**config.mk**
```make
export PLATFORM = asap7
export DESIGN_NAME = aluaddsub_seq
export DESIGN_NICKNAME = d
export VERILOG_FILES = /design/src/rtl/aluaddsub_seq.sv
export SDC_FILE = /design/constraint.sdc
export NUM_CORES = 1
export LEC_CHECK = 0
export BUFFER_PORTS_ARGS = -buffer_cell BUFx2_ASAP7_75t_R
export CAP_MARGIN = 20
export CORE_ASPECT_RATIO = 0.9
export CORE_UTILIZATION = 40
export CORNER = BC
export DETAILED_ROUTE_END_ITERATION = 10
export GPL_ROUTABILITY_DRIVEN = 0
export HOLD_SLACK_MARGIN = 10.0
export PLACE_DENSITY = 0.64
export SYNTH_ARGS = -nofsm -noshare
export SYNTH_HDL_FRONTEND = slang
export SYNTH_SLANG_ARGS = --single-unit
```
**constraint.sdc**
```tcl
# times in ps, capacitances in fF
create_clock -name clk -period 674 [get_ports clk]
set_input_delay 101.1 -clock clk [delete_from_list [all_inputs] [get_ports clk]]
set_output_delay 101.1 -clock clk [all_outputs]
set_load 2 [all_outputs]
```
**src/rtl/aluaddsub_seq.sv**
```systemverilog
// ---------------------------------------------------------------------------
// aluaddsub_seq
//   Multi-cycle two's-complement add/subtract unit. Operands are latched on
//   accept and summed CHUNK bits per cycle, LSB chunk first, through a
//   registered carry. This keeps the carry chain CHUNK bits long no matter
//   how wide WIDTH is. The unit reports signed overflow (pos/neg), carry-out
//   and zero flags alongside the result.
//
//   Optional feature macro: ALU_ADDSUB_SAT_EN
//     If defined, an overflowing result saturates to max-positive or
//     min-negative. The overflow and carry flags still describe the
//     unsaturated operation, and zero is computed on the saturated result.
//     If not defined, the result wraps modulo 2^WIDTH.
//
//   Handshake: a transfer happens on a rising clk edge when valid and ready
//   are both high in that cycle. in_ready is high only in IDLE (and not in
//   reset). out_valid stays high, and result/flags stay stable, until a
//   cycle with out_ready high.
//
// Parameters
//   WIDTH  operand/result width; must be a multiple of CHUNK
//   CHUNK  bits added per RUN cycle (1..WIDTH)
//
// Ports
//   clk, rst        clock, synchronous active-high reset
//   in_valid/ready  operand handshake; a, b, sub are sampled on accept
//   sub             0: a+b, 1: a-b (computed as a + ~b + 1)
//   out_valid/ready result handshake
//   result          sum or difference (registered)
//   pos_overflow    positive signed overflow
//   neg_overflow    negative signed overflow
//   carry_out       carry out of the MSB; for sub, 1 means no borrow
//   zero            final result == 0
// ---------------------------------------------------------------------------
module aluaddsub_seq #(
    parameter int WIDTH = 32,
    parameter int CHUNK = 8
) (
    input  logic             clk,
    input  logic             rst,
    input  logic             in_valid,
    output logic             in_ready,
    input  logic [WIDTH-1:0] a,
    input  logic [WIDTH-1:0] b,
    input  logic             sub,
    output logic             out_valid,
    input  logic             out_ready,
    output logic [WIDTH-1:0] result,
    output logic             pos_overflow,
    output logic             neg_overflow,
    output logic             carry_out,
    output logic             zero
);
    localparam int NCHUNK = WIDTH / CHUNK;
    localparam int CNT_W  = (NCHUNK > 1) ? $clog2(NCHUNK) : 1;
    localparam logic [CNT_W-1:0] LAST = CNT_W'(NCHUNK - 1);

    if (CHUNK < 1 || CHUNK > WIDTH) begin : g_bad_chunk
        $error("aluaddsub_seq: CHUNK must be in 1..WIDTH");
    end else if (WIDTH % CHUNK != 0) begin : g_bad_width
        $error("aluaddsub_seq: WIDTH must be a multiple of CHUNK");
    end

`ifdef ALU_ADDSUB_SAT_EN
    localparam logic [WIDTH-1:0] MIN_NEG = WIDTH'(1) << (WIDTH - 1);
    localparam logic [WIDTH-1:0] MAX_POS = ~MIN_NEG;
`endif

    typedef enum logic [1:0] {S_IDLE, S_RUN, S_DONE} state_t;

    state_t           state_q, state_d;
    logic [WIDTH-1:0] a_q, a_d;
    logic [WIDTH-1:0] b_q, b_d;          // effective B: ~b for subtract
    logic             carry_q, carry_d;
    logic [CNT_W-1:0] count_q, count_d;
    logic [WIDTH-1:0] result_q, result_d;
    logic             pov_q, pov_d;
    logic             nov_q, nov_d;
    logic             cout_q, cout_d;
    logic             zero_q, zero_d;
    logic             out_valid_q, out_valid_d;

    logic [CHUNK-1:0] a_chunk, b_chunk;
    logic [CHUNK:0]   sum;
    logic [WIDTH-1:0] full;              // result with the current chunk inserted
    logic             pov_w, nov_w;

    always_comb begin
        // Pick the operand chunks selected by count, using constant part-selects.
        a_chunk = '0;
        b_chunk = '0;
        for (int k = 0; k < NCHUNK; k++) begin
            if (count_q == CNT_W'(k)) begin
                a_chunk = a_q[k*CHUNK +: CHUNK];
                b_chunk = b_q[k*CHUNK +: CHUNK];
            end
        end
        sum = {1'b0, a_chunk} + {1'b0, b_chunk} + (CHUNK+1)'(carry_q);

        full = result_q;
        for (int k = 0; k < NCHUNK; k++) begin
            if (count_q == CNT_W'(k)) begin
                full[k*CHUNK +: CHUNK] = sum[CHUNK-1:0];
            end
        end
        pov_w = ~a_q[WIDTH-1] & ~b_q[WIDTH-1] &  full[WIDTH-1];
        nov_w =  a_q[WIDTH-1] &  b_q[WIDTH-1] & ~full[WIDTH-1];

        state_d     = state_q;
        a_d         = a_q;
        b_d         = b_q;
        carry_d     = carry_q;
        count_d     = count_q;
        result_d    = result_q;
        pov_d       = pov_q;
        nov_d       = nov_q;
        cout_d      = cout_q;
        zero_d      = zero_q;
        out_valid_d = out_valid_q;

        case (state_q)
            S_IDLE: begin
                if (in_valid) begin
                    a_d     = a;
                    b_d     = sub ? ~b : b;
                    carry_d = sub;       // the +1 of the two's-complement negate
                    count_d = '0;
                    state_d = S_RUN;
                end
            end
            S_RUN: begin
                result_d = full;
                carry_d  = sum[CHUNK];
                count_d  = count_q + CNT_W'(1);
                if (count_q == LAST) begin
                    pov_d  = pov_w;
                    nov_d  = nov_w;
                    cout_d = sum[CHUNK];
`ifdef ALU_ADDSUB_SAT_EN
                    if (pov_w) begin
                        result_d = MAX_POS;
                    end else if (nov_w) begin
                        result_d = MIN_NEG;
                    end
`endif
                    zero_d      = (result_d == '0);
                    out_valid_d = 1'b1;
                    count_d     = '0;
                    state_d     = S_DONE;
                end
            end
            S_DONE: begin
                if (out_ready) begin
                    out_valid_d = 1'b0;
                    state_d     = S_IDLE;
                end
            end
            default: state_d = S_IDLE;
        endcase
    end

    always_ff @(posedge clk) begin
        if (rst) begin
            state_q     <= S_IDLE;
            a_q         <= '0;
            b_q         <= '0;
            carry_q     <= 1'b0;
            count_q     <= '0;
            result_q    <= '0;
            pov_q       <= 1'b0;
            nov_q       <= 1'b0;
            cout_q      <= 1'b0;
            zero_q      <= 1'b0;
            out_valid_q <= 1'b0;
        end else begin
            state_q     <= state_d;
            a_q         <= a_d;
            b_q         <= b_d;
            carry_q     <= carry_d;
            count_q     <= count_d;
            result_q    <= result_d;
            pov_q       <= pov_d;
            nov_q       <= nov_d;
            cout_q      <= cout_d;
            zero_q      <= zero_d;
            out_valid_q <= out_valid_d;
        end
    end

    assign in_ready     = (state_q == S_IDLE) & ~rst;
    assign out_valid    = out_valid_q;
    assign result       = result_q;
    assign pos_overflow = pov_q;
    assign neg_overflow = nov_q;
    assign carry_out    = cout_q;
    assign zero         = zero_q;

endmodule
```
**asap7_excerpts/config.mk**
```make
# From asap7/config.mk (excerpt)
# A value set with ?= is a default, which the design's own settings replace.
export DONT_USE_CELLS          = *x1p*_ASAP7* *xp*_ASAP7*
export DONT_USE_CELLS          += SDF* ICG*
export PLACE_DENSITY ?= 0.60
export MIN_ROUTING_LAYER       ?= M2
export MIN_CLK_ROUTING_LAYER   ?= M4
export MAX_ROUTING_LAYER       ?= M7
```
**asap7_excerpts/tech.lef**
```lef
# From asap7/lef/asap7_tech_1x_201209.lef (excerpt)
LAYER M2
  TYPE ROUTING ;
  DIRECTION HORIZONTAL ;
  WIDTH 0.018 ;
  PITCH 0.045 0.036 ;
END M2
LAYER M3
  TYPE ROUTING ;
  DIRECTION VERTICAL ;
  PITCH 0.036 ;
  WIDTH 0.018 ;
END M3
LAYER M4
  TYPE ROUTING ;
  DIRECTION HORIZONTAL ;
  PITCH 0.048 ;
  WIDTH 0.024 ;
END M4
LAYER M5
  TYPE ROUTING ;
  DIRECTION VERTICAL ;
  PITCH 0.048 ;
  WIDTH 0.024 ;
END M5
LAYER M6
  TYPE ROUTING ;
  DIRECTION HORIZONTAL ;
  PITCH 0.064 ;
  WIDTH 0.032 ;
END M6
LAYER M7
  TYPE ROUTING ;
  DIRECTION VERTICAL ;
  PITCH 0.064 ;
  WIDTH 0.032 ;
  TYPE ROUTING ;
  DIRECTION VERTICAL ;
END M7
# From asap7/lef/asap7sc7p5t_28_R_1x_220121a.lef (excerpt)
SITE asap7sc7p5t
  CLASS CORE ;
  SIZE 0.054 BY 0.270 ;
END asap7sc7p5t
```
**asap7_excerpts/setRC.tcl**
```tcl
# From asap7/setRC.tcl (excerpt)
# kohm/um and fF/um, for estimates until the routed wires are extracted.
set_layer_rc -layer M2 -resistance 4.62311E-02 -capacitance 1.84542E-01
set_layer_rc -layer M3 -resistance 3.63251E-02 -capacitance 1.53955E-01
set_layer_rc -layer M4 -resistance 2.03083E-02 -capacitance 1.89434E-01
set_layer_rc -layer M5 -resistance 1.93005E-02 -capacitance 1.71593E-01
set_layer_rc -layer M6 -resistance 1.18619E-02 -capacitance 1.76146E-01
set_layer_rc -layer M7 -resistance 1.25311E-02 -capacitance 1.47030E-01
set_wire_rc -signal -resistance 3.23151E-02 -capacitance 1.73323E-01
set_wire_rc -clock -resistance 5.13971E-02 -capacitance 1.44549E-01
```
**asap7_excerpts/cells.lib**
```liberty
/* Parts of the Liberty data used for synthesis and timing (excerpt, values as in the source).
   Cells: for some kinds of gate, the type with the most total area after synthesis of the first
   run. Some cells of the worst setup path after layout of the first run are included. Some of that
   path's arcs have their delay table, with only the index points near the path's slews and loads.
   All files have the units and conditions of the first. Other cells, attributes and tables are
   omitted. */
/* asap7/lib/NLDM/asap7sc7p5t_AO_RVT_FF_nldm_211120.lib.gz */
library (asap7sc7p5t_AO_RVT_FF_nldm_211120) {
  delay_model : table_lookup;
  capacitive_load_unit (1,ff);
  leakage_power_unit : "1pW";
  time_unit : "1ps";
  voltage_unit : "1V";
  input_threshold_pct_fall : 50;
  input_threshold_pct_rise : 50;
  nom_temperature : 0;
  nom_voltage : 0.77;
  output_threshold_pct_fall : 50;
  output_threshold_pct_rise : 50;
  slew_lower_threshold_pct_fall : 10;
  slew_lower_threshold_pct_rise : 10;
  slew_upper_threshold_pct_fall : 90;
  slew_upper_threshold_pct_rise : 90;
  operating_conditions (PVT_0P77V_0C) {
    process : 1;
    temperature : 0;
    voltage : 0.77;
  }
  lu_table_template (delay_template_7x7_x1) {
    variable_1 : input_net_transition;
    variable_2 : total_output_net_capacitance;
  }
  cell (AO21x1_ASAP7_75t_R) {
    area : 0.08748;
    leakage_power () {
      value : 82.0151;
    }
    pin (Y) {
      direction : output;
      function : "(A1 * A2) + (B)";
      max_capacitance : 46.08;
      timing () {
        related_pin : "A2";
        timing_sense : positive_unate;
        timing_type : combinational;
        cell_fall (delay_template_7x7_x1) {
          index_1 ("5, 10, 20, 40, 80, 160");
          index_2 ("0.72, 1.44, 2.88");
          values ( \
            "13.5205, 15.6911, 19.4653", \
            "14.8948, 17.0571, 20.8193", \
            "17.4909, 19.6835, 23.4778", \
            "21.1703, 23.4258, 27.2584", \
            "26.5069, 28.8672, 32.8303", \
            "34.1768, 36.7735, 40.9373" \
          );
        }
      }
    }
    pin (A1) {
      direction : input;
      capacitance : 0.620008;
      rise_capacitance : 0.620008;
      fall_capacitance : 0.611597;
    }
    pin (A2) {
      direction : input;
      capacitance : 0.634173;
      rise_capacitance : 0.634173;
      fall_capacitance : 0.634001;
    }
    pin (B) {
      direction : input;
      capacitance : 0.634463;
      rise_capacitance : 0.626818;
      fall_capacitance : 0.634463;
    }
  }
}
/* asap7/lib/NLDM/asap7sc7p5t_INVBUF_RVT_FF_nldm_220122.lib.gz */
library (asap7sc7p5t_INVBUF_RVT_FF_nldm_211120) {
  lu_table_template (delay_template_7x7_x1) {
    variable_1 : input_net_transition;
    variable_2 : total_output_net_capacitance;
  }
  cell (BUFx3_ASAP7_75t_R) {
    area : 0.08748;
    pin (Y) {
      direction : output;
      function : "A";
      max_capacitance : 92.16;
      timing () {
        related_pin : "A";
        timing_sense : positive_unate;
        timing_type : combinational;
        cell_fall (delay_template_7x7_x1) {
          index_1 ("40, 80, 160");
          index_2 ("11.52, 23.04, 46.08");
          values ( \
            "30.9357, 40.0614, 57.9568", \
            "37.8172, 47.0131, 64.9496", \
            "47.4446, 56.6964, 74.5096" \
          );
        }
      }
    }
    pin (A) {
      direction : input;
      capacitance : 0.693513;
      rise_capacitance : 0.693366;
      fall_capacitance : 0.693513;
    }
  }
  cell (INVx1_ASAP7_75t_R) {
    area : 0.04374;
    pin (Y) {
      direction : output;
      function : "!A";
      max_capacitance : 46.08;
      timing () {
        related_pin : "A";
        timing_sense : negative_unate;
        timing_type : combinational;
        cell_fall (delay_template_7x7_x1) {
          index_1 ("20, 40, 80, 160");
          index_2 ("0.72, 1.44, 2.88");
          values ( \
            "7.4414, 10.1602, 14.3589", \
            "9.35102, 13.0167, 18.6943", \
            "11.6061, 16.525, 24.021", \
            "14.0438, 20.6049, 30.6629" \
          );
        }
      }
    }
    pin (A) {
      direction : input;
      capacitance : 0.683716;
      rise_capacitance : 0.683678;
      fall_capacitance : 0.683716;
    }
  }
}
/* asap7/lib/NLDM/asap7sc7p5t_OA_RVT_FF_nldm_211120.lib.gz */
library (asap7sc7p5t_OA_RVT_FF_nldm_211120) {
  cell (OA211x2_ASAP7_75t_R) {
    area : 0.11664;
    leakage_power () {
      value : 109.87;
    }
    pin (Y) {
      direction : output;
      function : "(A1 * B * C) + (A2 * B * C)";
      max_capacitance : 92.16;
    }
    pin (A1) {
      direction : input;
      capacitance : 0.541166;
      rise_capacitance : 0.536639;
      fall_capacitance : 0.541166;
    }
    pin (A2) {
      direction : input;
      capacitance : 0.570419;
      rise_capacitance : 0.570067;
      fall_capacitance : 0.570419;
    }
    pin (B) {
      direction : input;
      capacitance : 0.437017;
      rise_capacitance : 0.437017;
      fall_capacitance : 0.430291;
    }
    pin (C) {
      direction : input;
      capacitance : 0.447261;
      rise_capacitance : 0.447261;
      fall_capacitance : 0.439142;
    }
  }
}
/* asap7/lib/NLDM/asap7sc7p5t_SIMPLE_RVT_FF_nldm_211120.lib.gz */
library (asap7sc7p5t_SIMPLE_RVT_FF_nldm_250407) {
  lu_table_template (delay_template_7x7) {
    variable_1 : input_net_transition;
    variable_2 : total_output_net_capacitance;
  }
  cell (AND5x1_ASAP7_75t_R) {
    area : 0.11664;
    pin (Y) {
      direction : output;
      function : "(A * B * C * D * E)";
      max_capacitance : 368.64;
      timing () {
        related_pin : "C";
        timing_sense : positive_unate;
        timing_type : combinational;
        cell_rise (delay_template_7x7) {
          index_1 ("5, 10");
          index_2 ("5.76, 11.52");
          values ( \
            "42.0192, 57.9313", \
            "42.8791, 58.7997" \
          );
        }
      }
    }
    pin (A) {
      direction : input;
      capacitance : 0.565781;
      rise_capacitance : 0.563914;
      fall_capacitance : 0.565781;
    }
    pin (B) {
      direction : input;
      capacitance : 0.521039;
      rise_capacitance : 0.521039;
      fall_capacitance : 0.510908;
    }
    pin (C) {
      direction : input;
      capacitance : 0.519626;
      rise_capacitance : 0.519626;
      fall_capacitance : 0.508592;
    }
    pin (D) {
      direction : input;
      capacitance : 0.519304;
      rise_capacitance : 0.519304;
      fall_capacitance : 0.507665;
    }
    pin (E) {
      direction : input;
      capacitance : 0.560405;
      rise_capacitance : 0.560405;
      fall_capacitance : 0.547897;
    }
  }
  cell (NAND2x1_ASAP7_75t_R) {
    area : 0.08748;
    cell_leakage_power : 73.0228;
    leakage_power () {
      value : 73.0228;
    }
    pin (Y) {
      direction : output;
      function : "(!A) + (!B)";
      max_capacitance : 46.08;
    }
    pin (A) {
      direction : input;
      capacitance : 1.07898;
      rise_capacitance : 1.07898;
      fall_capacitance : 1.04531;
    }
    pin (B) {
      direction : input;
      capacitance : 1.08055;
      rise_capacitance : 1.07894;
      fall_capacitance : 1.08055;
    }
  }
}
/* asap7/lib/NLDM/asap7sc7p5t_SEQ_RVT_FF_nldm_220123.lib */
library (asap7sc7p5t_SEQ_RVT_FF_nldm_220123) {
  cell (DFFHQNx1_ASAP7_75t_R) {
    area : 0.2916;
    leakage_power () {
      value : 150.698;
    }
    pin (QN) {
      direction : output;
      function : "IQN";
      max_capacitance : 46.08;
    }
    pin (CLK) {
      direction : input;
      capacitance : 0.52201;
      rise_capacitance : 0.517449;
      fall_capacitance : 0.52201;
    }
    pin (D) {
      direction : input;
      capacitance : 0.62135;
      rise_capacitance : 0.62135;
      fall_capacitance : 0.619256;
    }
    ff (IQN,IQNN) {
      clocked_on : "CLK";
      next_state : "!D";
    }
  }
}
```
== Yosys cells after proc, flatten, opt, wreduce, memory -nomap -nowiden ==
Cells that the tools add are included.

* Reductions and logical operators: 10
* Equality and inequality tests: 8
* Multiplexer cells: 25
* Bitwise operators: 10
* Add/subtract/negate cells: 3

{| class="wikitable"
|+ Operators by type and width
! operator !! count
|-
| two-way mux 8 bit || 12
|-
| zero test 32 bit || 1
|-
| two-way mux 32 bit || 1
|-
| inverter 32 bit || 1
|-
| two-way mux 2 bit || 5
|-
| adder 8 x 8 -> 9 bit || 1
|-
| adder 9 x 1 -> 9 bit || 1
|-
| == test 2 bit, second input constant || 3
|-
| != test 2 bit, second input constant || 3
|-
| case mux 2 bit (3 select lines) || 1
|-
| AND reduction 2 bit || 3
|-
| AND reduction 3 bit || 2
|-
| AND 1 bit || 5
|-
| == test 2 x 1 -> 1 bit, second input constant || 2
|-
| zero test 2 bit || 2
|-
| inverter 1 bit || 4
|-
| case mux 1 bit (2 select lines) || 2
|-
| case mux 2 bit (2 select lines) || 1
|-
| nonzero test 2 bit || 2
|-
| two-way mux 1 bit || 3
|-
| adder 2 x 1 -> 2 bit, second input constant || 1
|}

* Logic and storage cells: 67
* Flip-flop bits (word level): 106
* Input port bits: 69
* Output and inout bits: 38

== Longest topological paths before layout ==
Gate-level depths: netlist of the first run.

* Word-level depth: 10
* Gate-level depth with buffers: 20
* Mapped depth without buffers: 15

== Worst setup path before layout of the first run ==
Ideal clock, no wire load.

* Kind: register to register
* From: reg count_q[0]
* To: reg zero_q (netlist: zero)
* Stages on the path, launching flop included: 21
* Buffers on the path: 5
* Arrival time: 477.7 ps
* Slack: 181.2 ps
* Library setup time: 15.1 ps
* Required time: 658.9 ps
* Clock period less this slack: 492.8 ps
* Cell sequence: DFFHQNx1 -> BUFx6f -> BUFx2 -> BUFx2 -> BUFx2 -> BUFx2 -> NAND2x1 -> OA211x2 -> AO21x1 -> FAx1 -> INVx1 -> FAx1 -> AO21x1 -> AO21x1 -> AO32x1 -> AND4x1 -> OA211x2 -> OA221x2 -> OA211x2 -> AND5x1 -> AO22x2

* Word-level cells in the longest chain between the ends: 9
* Elaborated cells between the ends (all ways): 20
* Those cells by class: add/sub (2); eq/ne (3); mux (12); reduce/logical (3)

{| class="wikitable"
|+ RTL lines
! item !! RTL line !! text
|-
| start: declaration || 75 || <nowiki>logic [CNT_W-1:0] count_q, count_d;</nowiki>
|-
| start signal: assignment || 180 || <nowiki>count_q <= count_d;</nowiki>
|-
| zero test 2 bit || 93, 102 ||
|-
| two-way mux 8 bit (4 in a row) || 93 || <nowiki>if (count_q == CNT_W'(k)) begin</nowiki>
|-
| adder 8 x 8 -> 9 bit || 98 || <nowiki>sum = {1'b0, a_chunk} + {1'b0, b_chunk} + (CHUNK+1)'(carry_q);</nowiki>
|-
| adder 9 x 1 -> 9 bit || 98 ||
|-
| two-way mux 8 bit || 102 || <nowiki>if (count_q == CNT_W'(k)) begin</nowiki>
|-
| zero test 32 bit || 146 || <nowiki>zero_d = (result_d == '0);</nowiki>
|-
| end signal: assignment || 185 || <nowiki>zero_q <= zero_d;</nowiki>
|-
| end: declaration || 80 || <nowiki>logic zero_q, zero_d;</nowiki>
|}

Several ways; a longest one is shown, not always the timed one.
A chain may end at the register's enable or synchronous reset.

== Final worst setup path of the first run ==
Same ends and word-level chain as after synthesis.

== Cells and area after synthesis of the first run, for the excerpt's cell types ==
{| class="wikitable"
|+ Instances and area
! library cell !! count !! total area (µm²)
|-
| DFFHQNx1 || 106 || 30.910
|-
| OA211x2 || 112 || 13.064
|-
| NAND2x1 || 78 || 6.823
|-
| AO21x1 || 73 || 6.386
|-
| INVx1 || 75 || 3.280
|-
| AND5x1 || 3 || 0.350
|-
| BUFx3 || 1 || 0.087
|-
| other types (30) || 248 || 28.664
|-
| all cells || 696 || 89.565
|}

== Slew, load and delay along the final worst setup path of the first run ==
With extracted wires. A load is pins plus wire; the timer also models wire resistance, so a delay can differ from the table's value at that load.

* Kind: register to register
* Launch clock arrival: 51.9 ps

{| class="wikitable"
|+ Arcs
! library cell !! pins !! edges !! wire delay to the input (ps) !! slew at the input (ps) !! fanout !! load (fF) !! arc delay (ps)
|-
| DFFHQNx2 || CLK to QN || rise to fall || 0.0 || 25.8 || 53 || 47.20 || 106.2
|-
| BUFx3 || A to Y || fall to fall || 13.2 || 143.8 || 20 || 17.84 || 46.9
|-
| AO21x1 || A2 to Y || fall to fall || 3.7 || 41.1 || 1 || 0.81 || 21.6
|-
| AO21x1 || A2 to Y || fall to fall || 0.1 || 8.3 || 1 || 2.01 || 18.0
|-
| FAx1 || CI to CON || fall to rise || 0.3 || 14.7 || 4 || 4.30 || 35.2
|-
| INVx1 || A to Y || rise to fall || 0.2 || 63.8 || 1 || 1.68 || 16.2
|-
| FAx1 || CI to SN || fall to rise || 0.1 || 21.4 || 4 || 3.26 || 60.5
|-
| AO21x1 || A2 to Y || rise to rise || 0.5 || 70.5 || 1 || 0.66 || 21.2
|-
| AO21x1 || A2 to Y || rise to rise || 0.0 || 9.1 || 1 || 0.55 || 13.0
|-
| AO32x1 || A3 to Y || rise to rise || 0.0 || 7.7 || 1 || 0.75 || 17.6
|-
| AND4x1 || C to Y || rise to rise || 0.1 || 10.3 || 1 || 0.52 || 21.2
|-
| OA211x2 || B to Y || rise to rise || 0.0 || 9.9 || 1 || 1.09 || 20.3
|-
| OA221x2 || C to Y || rise to rise || 0.1 || 9.6 || 1 || 0.62 || 15.4
|-
| OA211x2 || B to Y || rise to rise || 0.1 || 6.2 || 1 || 0.76 || 18.8
|-
| AND5x1 || C to Y || rise to rise || 0.1 || 8.0 || 1 || 0.77 || 28.7
|-
| AO22x2 || B2 to Y || rise to rise || 0.1 || 12.5 || 1 || 0.66 || 16.5
|}

* Arrival time: 547.5 ps
* Required time: 717.2 ps
* Slack: 169.7 ps

==> qor.txt, run 1 <==
outcome = completed
# diodes = 0
Crit Path Max Fanout = 53
PortBufs = 106
setup ws final = 170 ps
placed cell count = 857
CTS buffer count = 9
Initial Utilization = 40.6%
syn nets = 767
Non-Filler Instances = 873
Congestion Overflow GR = 0
synthesized cell area = 89.6 um2
#FFs+latches synth = 106
Lkg Pwr = 64.6 nW
final setup skew = 4.82 ps
Final setup viols = 0
Max Buffers Root-to-Sink = 2
Residual DRC = 0
layout cell share with drive strength beyond 1 = 43.3%
CTS H-tree lvls = 3
Power Total = 663 uW
unrepaired setup endpoints after global routing = no
PD cells = 6660 nW/um2
Avg Cell Area, Syn = 0.129 um2
final instance area = 99.6 um2
Die Ht = 16.2 um
CTS tree = built
vias in the first global route = 6131
Max stage delay on crit path = 106 ps
Yosys warnings = 1
Hold WC Path Type = reg -> reg
area growth from synthesis to layout = 11.2%
hold_buf cts = 0
Distinct cells, synth = 37
final critical-path share of the clock period = 74.8%
worst skew pair latency = 52 ps
post-DP HPWL = 1450 um
post-route ant nets = 0
Most common cell on crit path = AO21x1
Worst Path Required = 717 ps
CP Cell Sequence = BUFx3, AO21x1, AO21x1, FAx1, INVx1, FAx1, AO21x1, AO21x1, AO32x1, AND4x1, OA211x2, OA221x2, OA211x2, AND5x1, AO22x2
Final nets = 835
Hold Fails Final Rpt = 0
register area share after synthesis = 34.5%
Core Footprint = 221 um2
first-pass GRT wire length = 3040 um
WHS = 44.8 ps
routed len/inst = 2.22 um
maximum clock rate = 1980 MHz
Vias = 6509
Main synth FF type = DFFHQNx1
post-CTS setup buffer count = 0
Row Count = 52
die area = 288 um2
first-iteration detailed-routing DRC count = 197
Mapped Cells = 696
Peak VDD IR = 2.31 mV
clock-pin slew on the worst setup and hold paths = 26 ps
Tot GR Track Use = 8.10%
Sum Neg Setup Slack = 0 ps
fin util = 45.2%
CP endpoint kind = register
Worst Tran Pin Value = 238 ps
crit path DAT = 547 ps
Placed Area = 96.7 um2
CTS resizes = 0
Root Driver = BUFx4
Slew Limit Fails = 0
Sink Count = 106
die span in x = 17.8 um
Via-to-Cell Ratio = 7.46
Min Clock Period, post-route = 504 ps
# IOs = 107
asr flop ratio synth = 0%
MaxCap Viol Count = 0
worst slack at placement = 183 ps
Critical-path top delay cell = DFFHQNx2
max_slew headroom = 25.6%
critical path type = reg -> reg
drt first pass iters = 4
WL final = 1940 um
pin count of the biggest net entering global routing = 92
Setup crit start kind = register
synth_stat cells, types with 6 or more instances:
| master | instances | share of area [%] |
|---|---|---|
| AND2x2 | 24 | 2.3 |
| AO22x1 | 11 | 1.6 |
| XOR2x2 | 34 | 6.1 |
| NOR2x1 | 18 | 1.8 |
| INVx1 | 75 | 3.7 |
| AOI21x1 | 6 | 0.78 |
| AO21x1 | 73 | 7.1 |
| AO32x1 | 6 | 0.78 |
| OR3x1 | 8 | 0.78 |
| AND4x1 | 11 | 1.3 |
| AO211x2 | 11 | 2.9 |
| DFFHQNx1 | 106 | 35 |
| OA211x2 | 112 | 15 |
| NAND2x1 | 78 | 7.6 |
| OR4x1 | 8 | 0.91 |
| AND3x1 | 15 | 1.5 |
| BUFx2 | 49 | 4.0 |
path summary, 6_finish.rpt:
kind                 from      endpoint  slack, ps  cells after the start
max            count_q[0]          zero        170                     15
min          neg_overflow  neg_overflow         45                      2
max reg2reg    count_q[0]          zero        170                     15
min reg2reg  neg_overflow  neg_overflow         45                      2
state kept, by name, indices dropped and copies added, names as in the netlist, 2 cells and up:
register / count
a_q: 32
b_q: 32
result: 32
count_q: 2
state_q: 2
layer usage:
metal / wire (um) / share of wire (%) / track usage [%] / vias up
M7: 0 / 0 / 0 / -
M6: 0 / 0 / 0 / 0
M5: 92 / 4.7 / 2.95 / 0
M4: 164 / 8.5 / 2.93 / 78
M3: 871 / 45 / 15.0 / 363
M2: 810 / 42 / 18.9 / 3484
M1: - / - / - / 2584
critical path: cells and delay by family, from the launching register on:
kind / cells / cell delay (ps)
adder cells (fa/ha/maj): 2 / 96
buffers and inverters: 2 / 63
flip-flops: 1 / 106
AND/OR/NAND/NOR: 2 / 50
AO/OA/AOI/OAI: 9 / 162
power by group:
| group | total, mW | internal [mW] | switching [mW] |
|---|---|---|---|
| clock network | 0.189 | 0.0974 | 0.0912 |
| logic | 0.199 | 0.104 | 0.0947 |
| registers | 0.276 | 0.257 | 0.0187 |
final cells by class:
type                            count  area (um2)
Fill cell                        1144         121
Multi-Input combinational cell    461        51.3
Sequential cell                   106        30.9
Timing Repair Buffer              110        8.14
Inverter                           76        3.34
Tap cell                          104        3.03
Clock buffer                       12        2.23
Clock inverter                      4       0.685
kinds of logic (layout without fill, tap and decap cells):
group,Yosys count,count (layout),share of synthesized area [%]
DFF,106,106,34.5
and+or+nand+nor,173,173,17.5
buffers and inverters,129,202,8.30
adders and majority gates,5,5,0.895
AOI/OAI and AO/OA,244,244,31.8
xor gates and xnor gates,39,39,6.98
placed cells by master (no fill, tap or decap), types with 15 or more instances in the layout:
cell type / synthesis / layout
OA211x2: 112 / 112
BUFx2: 49 / 106
DFFHQNx1: 106 / 105
NAND2x1: 78 / 77
INVx1: 75 / 75
AO21x1: 73 / 73
XOR2x2: 34 / 34
AND2x2: 24 / 24
NOR2x1: 18 / 18
AND3x1: 15 / 15
(Power assumes the default switching activity.)
==> run 2: changes to the inputs <==
--- a/config.mk
+++ b/config.mk
@@ -13,7 +13,7 @@
 export DETAILED_ROUTE_END_ITERATION = 10
 export GPL_ROUTABILITY_DRIVEN = 0
 export HOLD_SLACK_MARGIN = 10.0
-export PLACE_DENSITY = 0.64
+export PLACE_DENSITY = 0.66
 export SYNTH_ARGS = -nofsm -noshare
 export SYNTH_HDL_FRONTEND = slang
 export SYNTH_SLANG_ARGS = --single-unit
==> constraint.sdc (replaced) <==
# times in ps, capacitances in fF
create_clock -name clk -period 442 [get_ports clk]
set_input_delay 66.3 -clock clk [delete_from_list [all_inputs] [get_ports clk]]
set_output_delay 66.3 -clock clk [all_outputs]
set_load 2 [all_outputs]
==> run 2 against run 1 <==
  * Final area unchanged
  * Clock skew fell by 0.073 ps
  * Die area is the same
  * Critical path type unchanged
  * Fmax up 22%
  * Clock power up 39%
==> qor.txt, run 2 (same netlist as run 1, synthesis figures left out) <==
outcome = completed
min-delay src = out_ready
CTS tree = built
clock-pin slew on the worst setup and hold paths = 24 ps (-2 ps)
# diodes = 0 (unchanged)
worst slack at placement = 30.0 ps (-153 ps)
WL final = 1930 um (-0.36%)
CTS resizes = 0 (unchanged)
post-route ant nets = 0 (unchanged)
die area = 288 um2 (unchanged)
Final nets = 840 (+0.60%)
critical path type = reg -> reg
commonest non-fill, non-tap cell in the layout = OA211x2
Final setup viols = 0 (unchanged)
Congestion Overflow GR = 0 (unchanged)
Lkg Pwr = 64.8 nW (+0.33%)
Row Count = 52 (unchanged)
Root Driver = BUFx4
hold_buf cts = 0 (unchanged)
R2R Path Start = count_q[1]
post-CTS setup buffer count = 0 (unchanged)
pin count of the biggest net entering global routing = 77 (-16%)
final setup skew = 4.75 ps (-0.0726 ps)
Core Footprint = 221 um2 (unchanged)
PortBufs = 106 (unchanged)
Hold Fails Final Rpt = 0 (unchanged)
Initial Utilization = 40.6% (unchanged)
CP endpoint kind = register
Via-to-Cell Ratio = 7.37 (-1.1%)
unrepaired setup endpoints after global routing = no
maximum clock rate = 2430 MHz (+22%)
CTS buffer count = 9 (unchanged)
Residual DRC = 0 (unchanged)
WHS = 30.8 ps (-14.0 ps)
Die Ht = 16.2 um (unchanged)
Hold WC Path Type = in -> reg
MaxCap Viol Count = 0 (unchanged)
Setup crit start kind = register
PD cells = 9890 nW/um2 (+49%)
vias in the first global route = 5934 (-3.2%)
final critical-path share of the clock period = 93.2% (+18 points)
most frequent cells in the layout = OA211x2 (112), BUFx2 (106), DFFHQNx1 (105)
Slew Limit Fails = 0 (unchanged)
Min Clock Period, post-route = 412 ps (-92.6 ps)
register area = 30.9 um2 (unchanged)
crit path DAT = 462 ps (-86 ps)
Sink Count = 106 (unchanged)
Max Buffers Root-to-Sink = 2 (unchanged)
Worst Path Required = 492 ps (-225 ps)
drt first pass iters = 4 (unchanged)
die span in x = 17.8 um (unchanged)
Crit Path Max Fanout = 14 (-74%)
critical path startpoint = count_q[1]
CTS H-tree lvls = 3 (unchanged)
worst skew pair latency = 52 ps (about the same)
first-pass GRT wire length = 3040 um (+0.23%)
area occupied by multi-input gates = 51.3 um2 (unchanged)
Worst Tran Pin Value = 155 ps (-83.3 ps)
Tot GR Track Use = 8.12% (+0.025 points)
area growth from synthesis to layout = 11.2% (unchanged)
Non-Filler Instances = 878 (+0.57%)
Peak VDD IR = 3.45 mV (+49%)
first-iteration detailed-routing DRC count = 283 (+44%)
# IOs = 107 (unchanged)
Sum Neg Setup Slack = 0 ps (unchanged)
Vias = 6471 (-0.58%)
max_slew headroom = 51.6% (+26 points)
FILL cells = 1171 (+2.4%)
routed len/inst = 2.20 um (-0.93%)
layout cell share with drive strength beyond 1 = 43.8% (+0.50 points)
placed cell count = 862 (+0.58%)
post-DP HPWL = 1450 um (about the same)
setup ws final = 30.3 ps (-139 ps)
## run 2: cell types whose count changed in the layout (fill, tap and decap cells not counted), sizes merged
cell	change
CKINVDC	-1
BUF	+6
## run 2: per-layer routing
layer,wire [um],vias up,track usage [%]
M4,146,57,2.73
M7,0,-,0
M3,865,337,14.7
M5,49,0,1.99
M1,-,2594,-
M2,870,3483,20.3
M6,0,0,0
## run 2: through the flow
step                instance area (um2)  utilization, %  total power, mW
floorplan                          90.3               -            0.695
global placement                   97.2            44.1            0.735
detailed placement                 97.2            44.1            0.736
CTS                                99.6            45.2            0.986
global route                       99.6            45.2             1.01
finish                             99.6            45.2            0.985
## run 2: worst max-delay path, cell delays in order, from the launching register on
cell and delay [ps]:
DFFHQNx1 44, INVx2 19, OA211x2 35, AO21x1 20
FAx1 35, INVx1 18, FAx1 60, AO21x1 27
AO21x1 14, AO32x1 22, AND4x1 12, OA211x2 25
OA221x2 18, OA211x2 25, AND5x1 16, AO22x2 17
## run 2: worst paths after layout
path,to,slack [ps],depth (start not counted)
max,zero,30,15
min reg2reg,result[30],44,2
max reg2reg,zero,30,15
min,state_q[1],31,3
## run 2: power breakdown
| part | total, mW | internal, mW | switching, mW |
|---|---|---|---|
| clock network | 0.263 | 0.134 | 0.128 |
| registers | 0.415 | 0.392 | 0.0228 |
| logic | 0.308 | 0.157 | 0.151 |
## run 2: final cells by class
class	count	share of cell area (%)
multi-input combinational	461	51.5
sequential	106	31.0
timing repair buffer	115	8.66
inverter	76	3.37
tap	104	3.04
clock buffer	13	2.15
clock inverter	3	0.263
==> run 3: changes to the inputs <==
--- a/config.mk
+++ b/config.mk
@@ -13,7 +13,7 @@
 export DETAILED_ROUTE_END_ITERATION = 10
 export GPL_ROUTABILITY_DRIVEN = 0
 export HOLD_SLACK_MARGIN = 10.0
-export PLACE_DENSITY = 0.66
+export PLACE_DENSITY = 0.64
 export SYNTH_ARGS = -nofsm -noshare
 export SYNTH_HDL_FRONTEND = slang
 export SYNTH_SLANG_ARGS = --single-unit
==> constraint.sdc (replaced) <==
# times in ps, capacitances in fF
create_clock -name clk -period 527 [get_ports clk]
set_input_delay 79.05 -clock clk [delete_from_list [all_inputs] [get_ports clk]]
set_output_delay 79.05 -clock clk [all_outputs]
set_load 2 [all_outputs]
==> run 3 against run 2 <==
  * First-iteration DRC count decreased by 24%
  * Die area unchanged
  * Critical path type unchanged
  * Sequential power decreased by 16%
  * Fmax decreased by 7.5%
  * Highest routed layer unchanged
  * Clock skew decreased by 0.40 ps
  * Worst hold slack improved by 13 ps
==> qor.txt, run 3 (same netlist as run 1, synthesis figures left out) <==
WL final = 1970 um (+2.0%)
CP endpoint kind = register
Sum Neg Setup Slack = 0 ps (unchanged)
final critical-path share of the clock period = 84.4% (-8.7 points)
delay-heaviest family, CP = compound AO/OA/AOI/OAI gates
Hold Path Depth = 3 (unchanged)
area growth from synthesis to layout = 11.4%
die area = 288 um2 (unchanged)
hold_buf cts = 0 (unchanged)
maximum clock rate = 2250 MHz (-7.5%)
CTS tree = built
Flop pwr share = 43.1% (+1.0 points)
clock share of power = 25.2% (-1.4 points)
Lkg Pwr = 64.3 nW (-0.72%)
layout cell share with drive strength beyond 1 = 43.6% (-0.20 points)
# IOs = 107 (unchanged)
unrepaired setup endpoints after global routing = no
worst skew pair latency = 52 ps (about the same)
CP Cell Sequence = OA211x2, AO21x1, FAx1, INVx1, FAx1, AO21x1, AO21x1, AO32x1, AND4x1, OA211x2, OA221x2, OA211x2, AND5x1, AO22x2
Max Buffers Root-to-Sink = 2 (unchanged)
Worst Tran Pin Value = 153 ps (-1.89 ps)
Core Footprint = 221 um2 (unchanged)
# diodes = 0 (unchanged)
min-delay src = out_ready
PortBufs = 106 (unchanged)
pin count of the biggest net entering global routing = 57 (-26%)
final setup skew = 4.35 ps (-0.396 ps)
Worst Path Required = 570 ps (+78 ps)
commonest non-fill, non-tap cell in the layout = OA211x2
Critical Path Stages = 14 (-1)
internal power = 549 uW (-20%)
first-iteration detailed-routing DRC count = 214 (-24%)
max_slew headroom = 52.2% (+0.59 points)
Initial Utilization = 40.6% (unchanged)
die span in x = 17.8 um (unchanged)
Hold Fails Final Rpt = 0 (unchanged)
MaxCap Viol Count = 0 (unchanged)
Root Driver = BUFx4
R2R Path Start = count_q[0]
Final nets = 839 (-0.12%)
Die Ht = 16.2 um (unchanged)
Sink Count = 106 (unchanged)
Crit Path Max Fanout = 30 (+16)
worst slack at placement = 84.8 ps (+54.7 ps)
routed len/inst = 2.25 um (+2.1%)
Via-to-Cell Ratio = 7.53 (+2.2%)
Final setup viols = 0 (unchanged)
drt first pass iters = 4 (unchanged)
Combinational Power Share = 31.6% (+0.3 points)
Tot GR Track Use = 8.23% (+0.11 points)
Crit path buffers/inverters = 1 (-1)
CTS H-tree lvls = 3 (unchanged)
Row Count = 52 (unchanged)
post-DP HPWL = 1500 um (+3.4%)
Vias = 6607 (+2.1%)
Psw = 262 uW (-13%)
first-pass GRT wire length = 3080 um (+1.3%)
critical path type = reg -> reg
Max stage delay on crit path = 81 ps (+21 ps)
outcome = completed
Worst R2R Path Depth = 14 (-1)
post-CTS setup buffer count = 0 (unchanged)
Sw Share = 32.3% (+1.6 points)
Residual DRC = 0 (unchanged)
PD cells = 8130 nW/um2 (-18%)
Slew Limit Fails = 0 (unchanged)
vias in the first global route = 6159 (+3.8%)
CTS buffer count = 9 (unchanged)
Congestion Overflow GR = 0 (unchanged)
Min Clock Period, post-route = 445 ps (+33.3 ps)
CTS resizes = 0 (unchanged)
crit path DAT = 488 ps (+27 ps)
Hold WC Path Type = in -> reg
Peak VDD IR = 2.50 mV (-28%)
setup ws final = 82.0 ps (+51.7 ps)
clock-pin slew on the worst setup and hold paths = 25 ps (about the same)
most frequent cells in the layout = OA211x2 (112), BUFx2 (106), DFFHQNx1 (105)
Critical-path top delay cell = DFFHQNx2
post-route ant nets = 0 (unchanged)
critical path startpoint = count_q[0]
Setup crit start kind = register
## run 3: cell count changes in the layout (fill, tap and decap cells not counted)
| cell | previous run | this run |
|---|---|---|
| CKINVDCx5p33 | 0 | 2 |
| BUFx24 | 2 | 1 |
| BUFx4f | 1 | 0 |
| BUFx6f | 2 | 1 |
| CKINVDCx8 | 0 | 1 |
| INVx1 | 74 | 75 |
| INVx2 | 2 | 1 |
| INVx3 | 2 | 1 |
## run 3: area by class of cell
type	instances	area (um2)
clock inverters	5	1.15
inverters	76	3.34
fillers	1128	121
multi-input cells	461	51.3
repair buffers	114	8.49
clock buffers	11	1.59
well taps	104	3.03
flip-flops and latches	106	30.9
## run 3: power by group through the flow
stage / logic, mW / registers [mW] / clock network (mW)
after floorplan: 0.223 / 0.355 / 0
after global placement: 0.253 / 0.361 / 0
after detailed placement: 0.256 / 0.361 / 0
after CTS: 0.256 / 0.350 / 0.206
after global routing: 0.268 / 0.351 / 0.214
final: 0.257 / 0.350 / 0.204
## run 3: metrics by stage
step / power, mW / instances / hold slack [ps] / cell area, um2 / utilization [%]
2_1_floorplan: 0.578 / 696 / 47.3 / 89.6 / -
3_3_place_gp: 0.614 / 861 / 44.5 / 97.1 / 44.0
3_5_place_dp: 0.617 / 861 / 44.4 / 97.1 / 44.0
4_1_cts: 0.812 / 877 / 42.3 / 99.8 / 45.2
5_1_grt: 0.834 / 877 / 41.2 / 99.8 / 45.2
6_report: 0.811 / 877 / 43.6 / 99.8 / 45.2
## run 3: worst paths after layout
check / to / slack [ps]
worst min register to register: result[30] / 45
worst max-delay path: zero / 82
worst min-delay path: state_q[1] / 44
worst max register to register: zero / 82
## run 3: routing by layer
metal	vias to the layer above	track usage [%]	wire, um
M1	2592	-	-
M2	3560	19.9	830
M3	385	15.4	902
M4	70	2.50	162
M5	0	2.47	75
M6	0	0	0
M7	-	0	0
## run 3: worst min-delay path: cells and delay by family
family / cells / cell delay, ps
and+or+nand+nor: 1 / 12
buffers and inverters: 1 / 11
AOI/OAI and AO/OA: 1 / 7
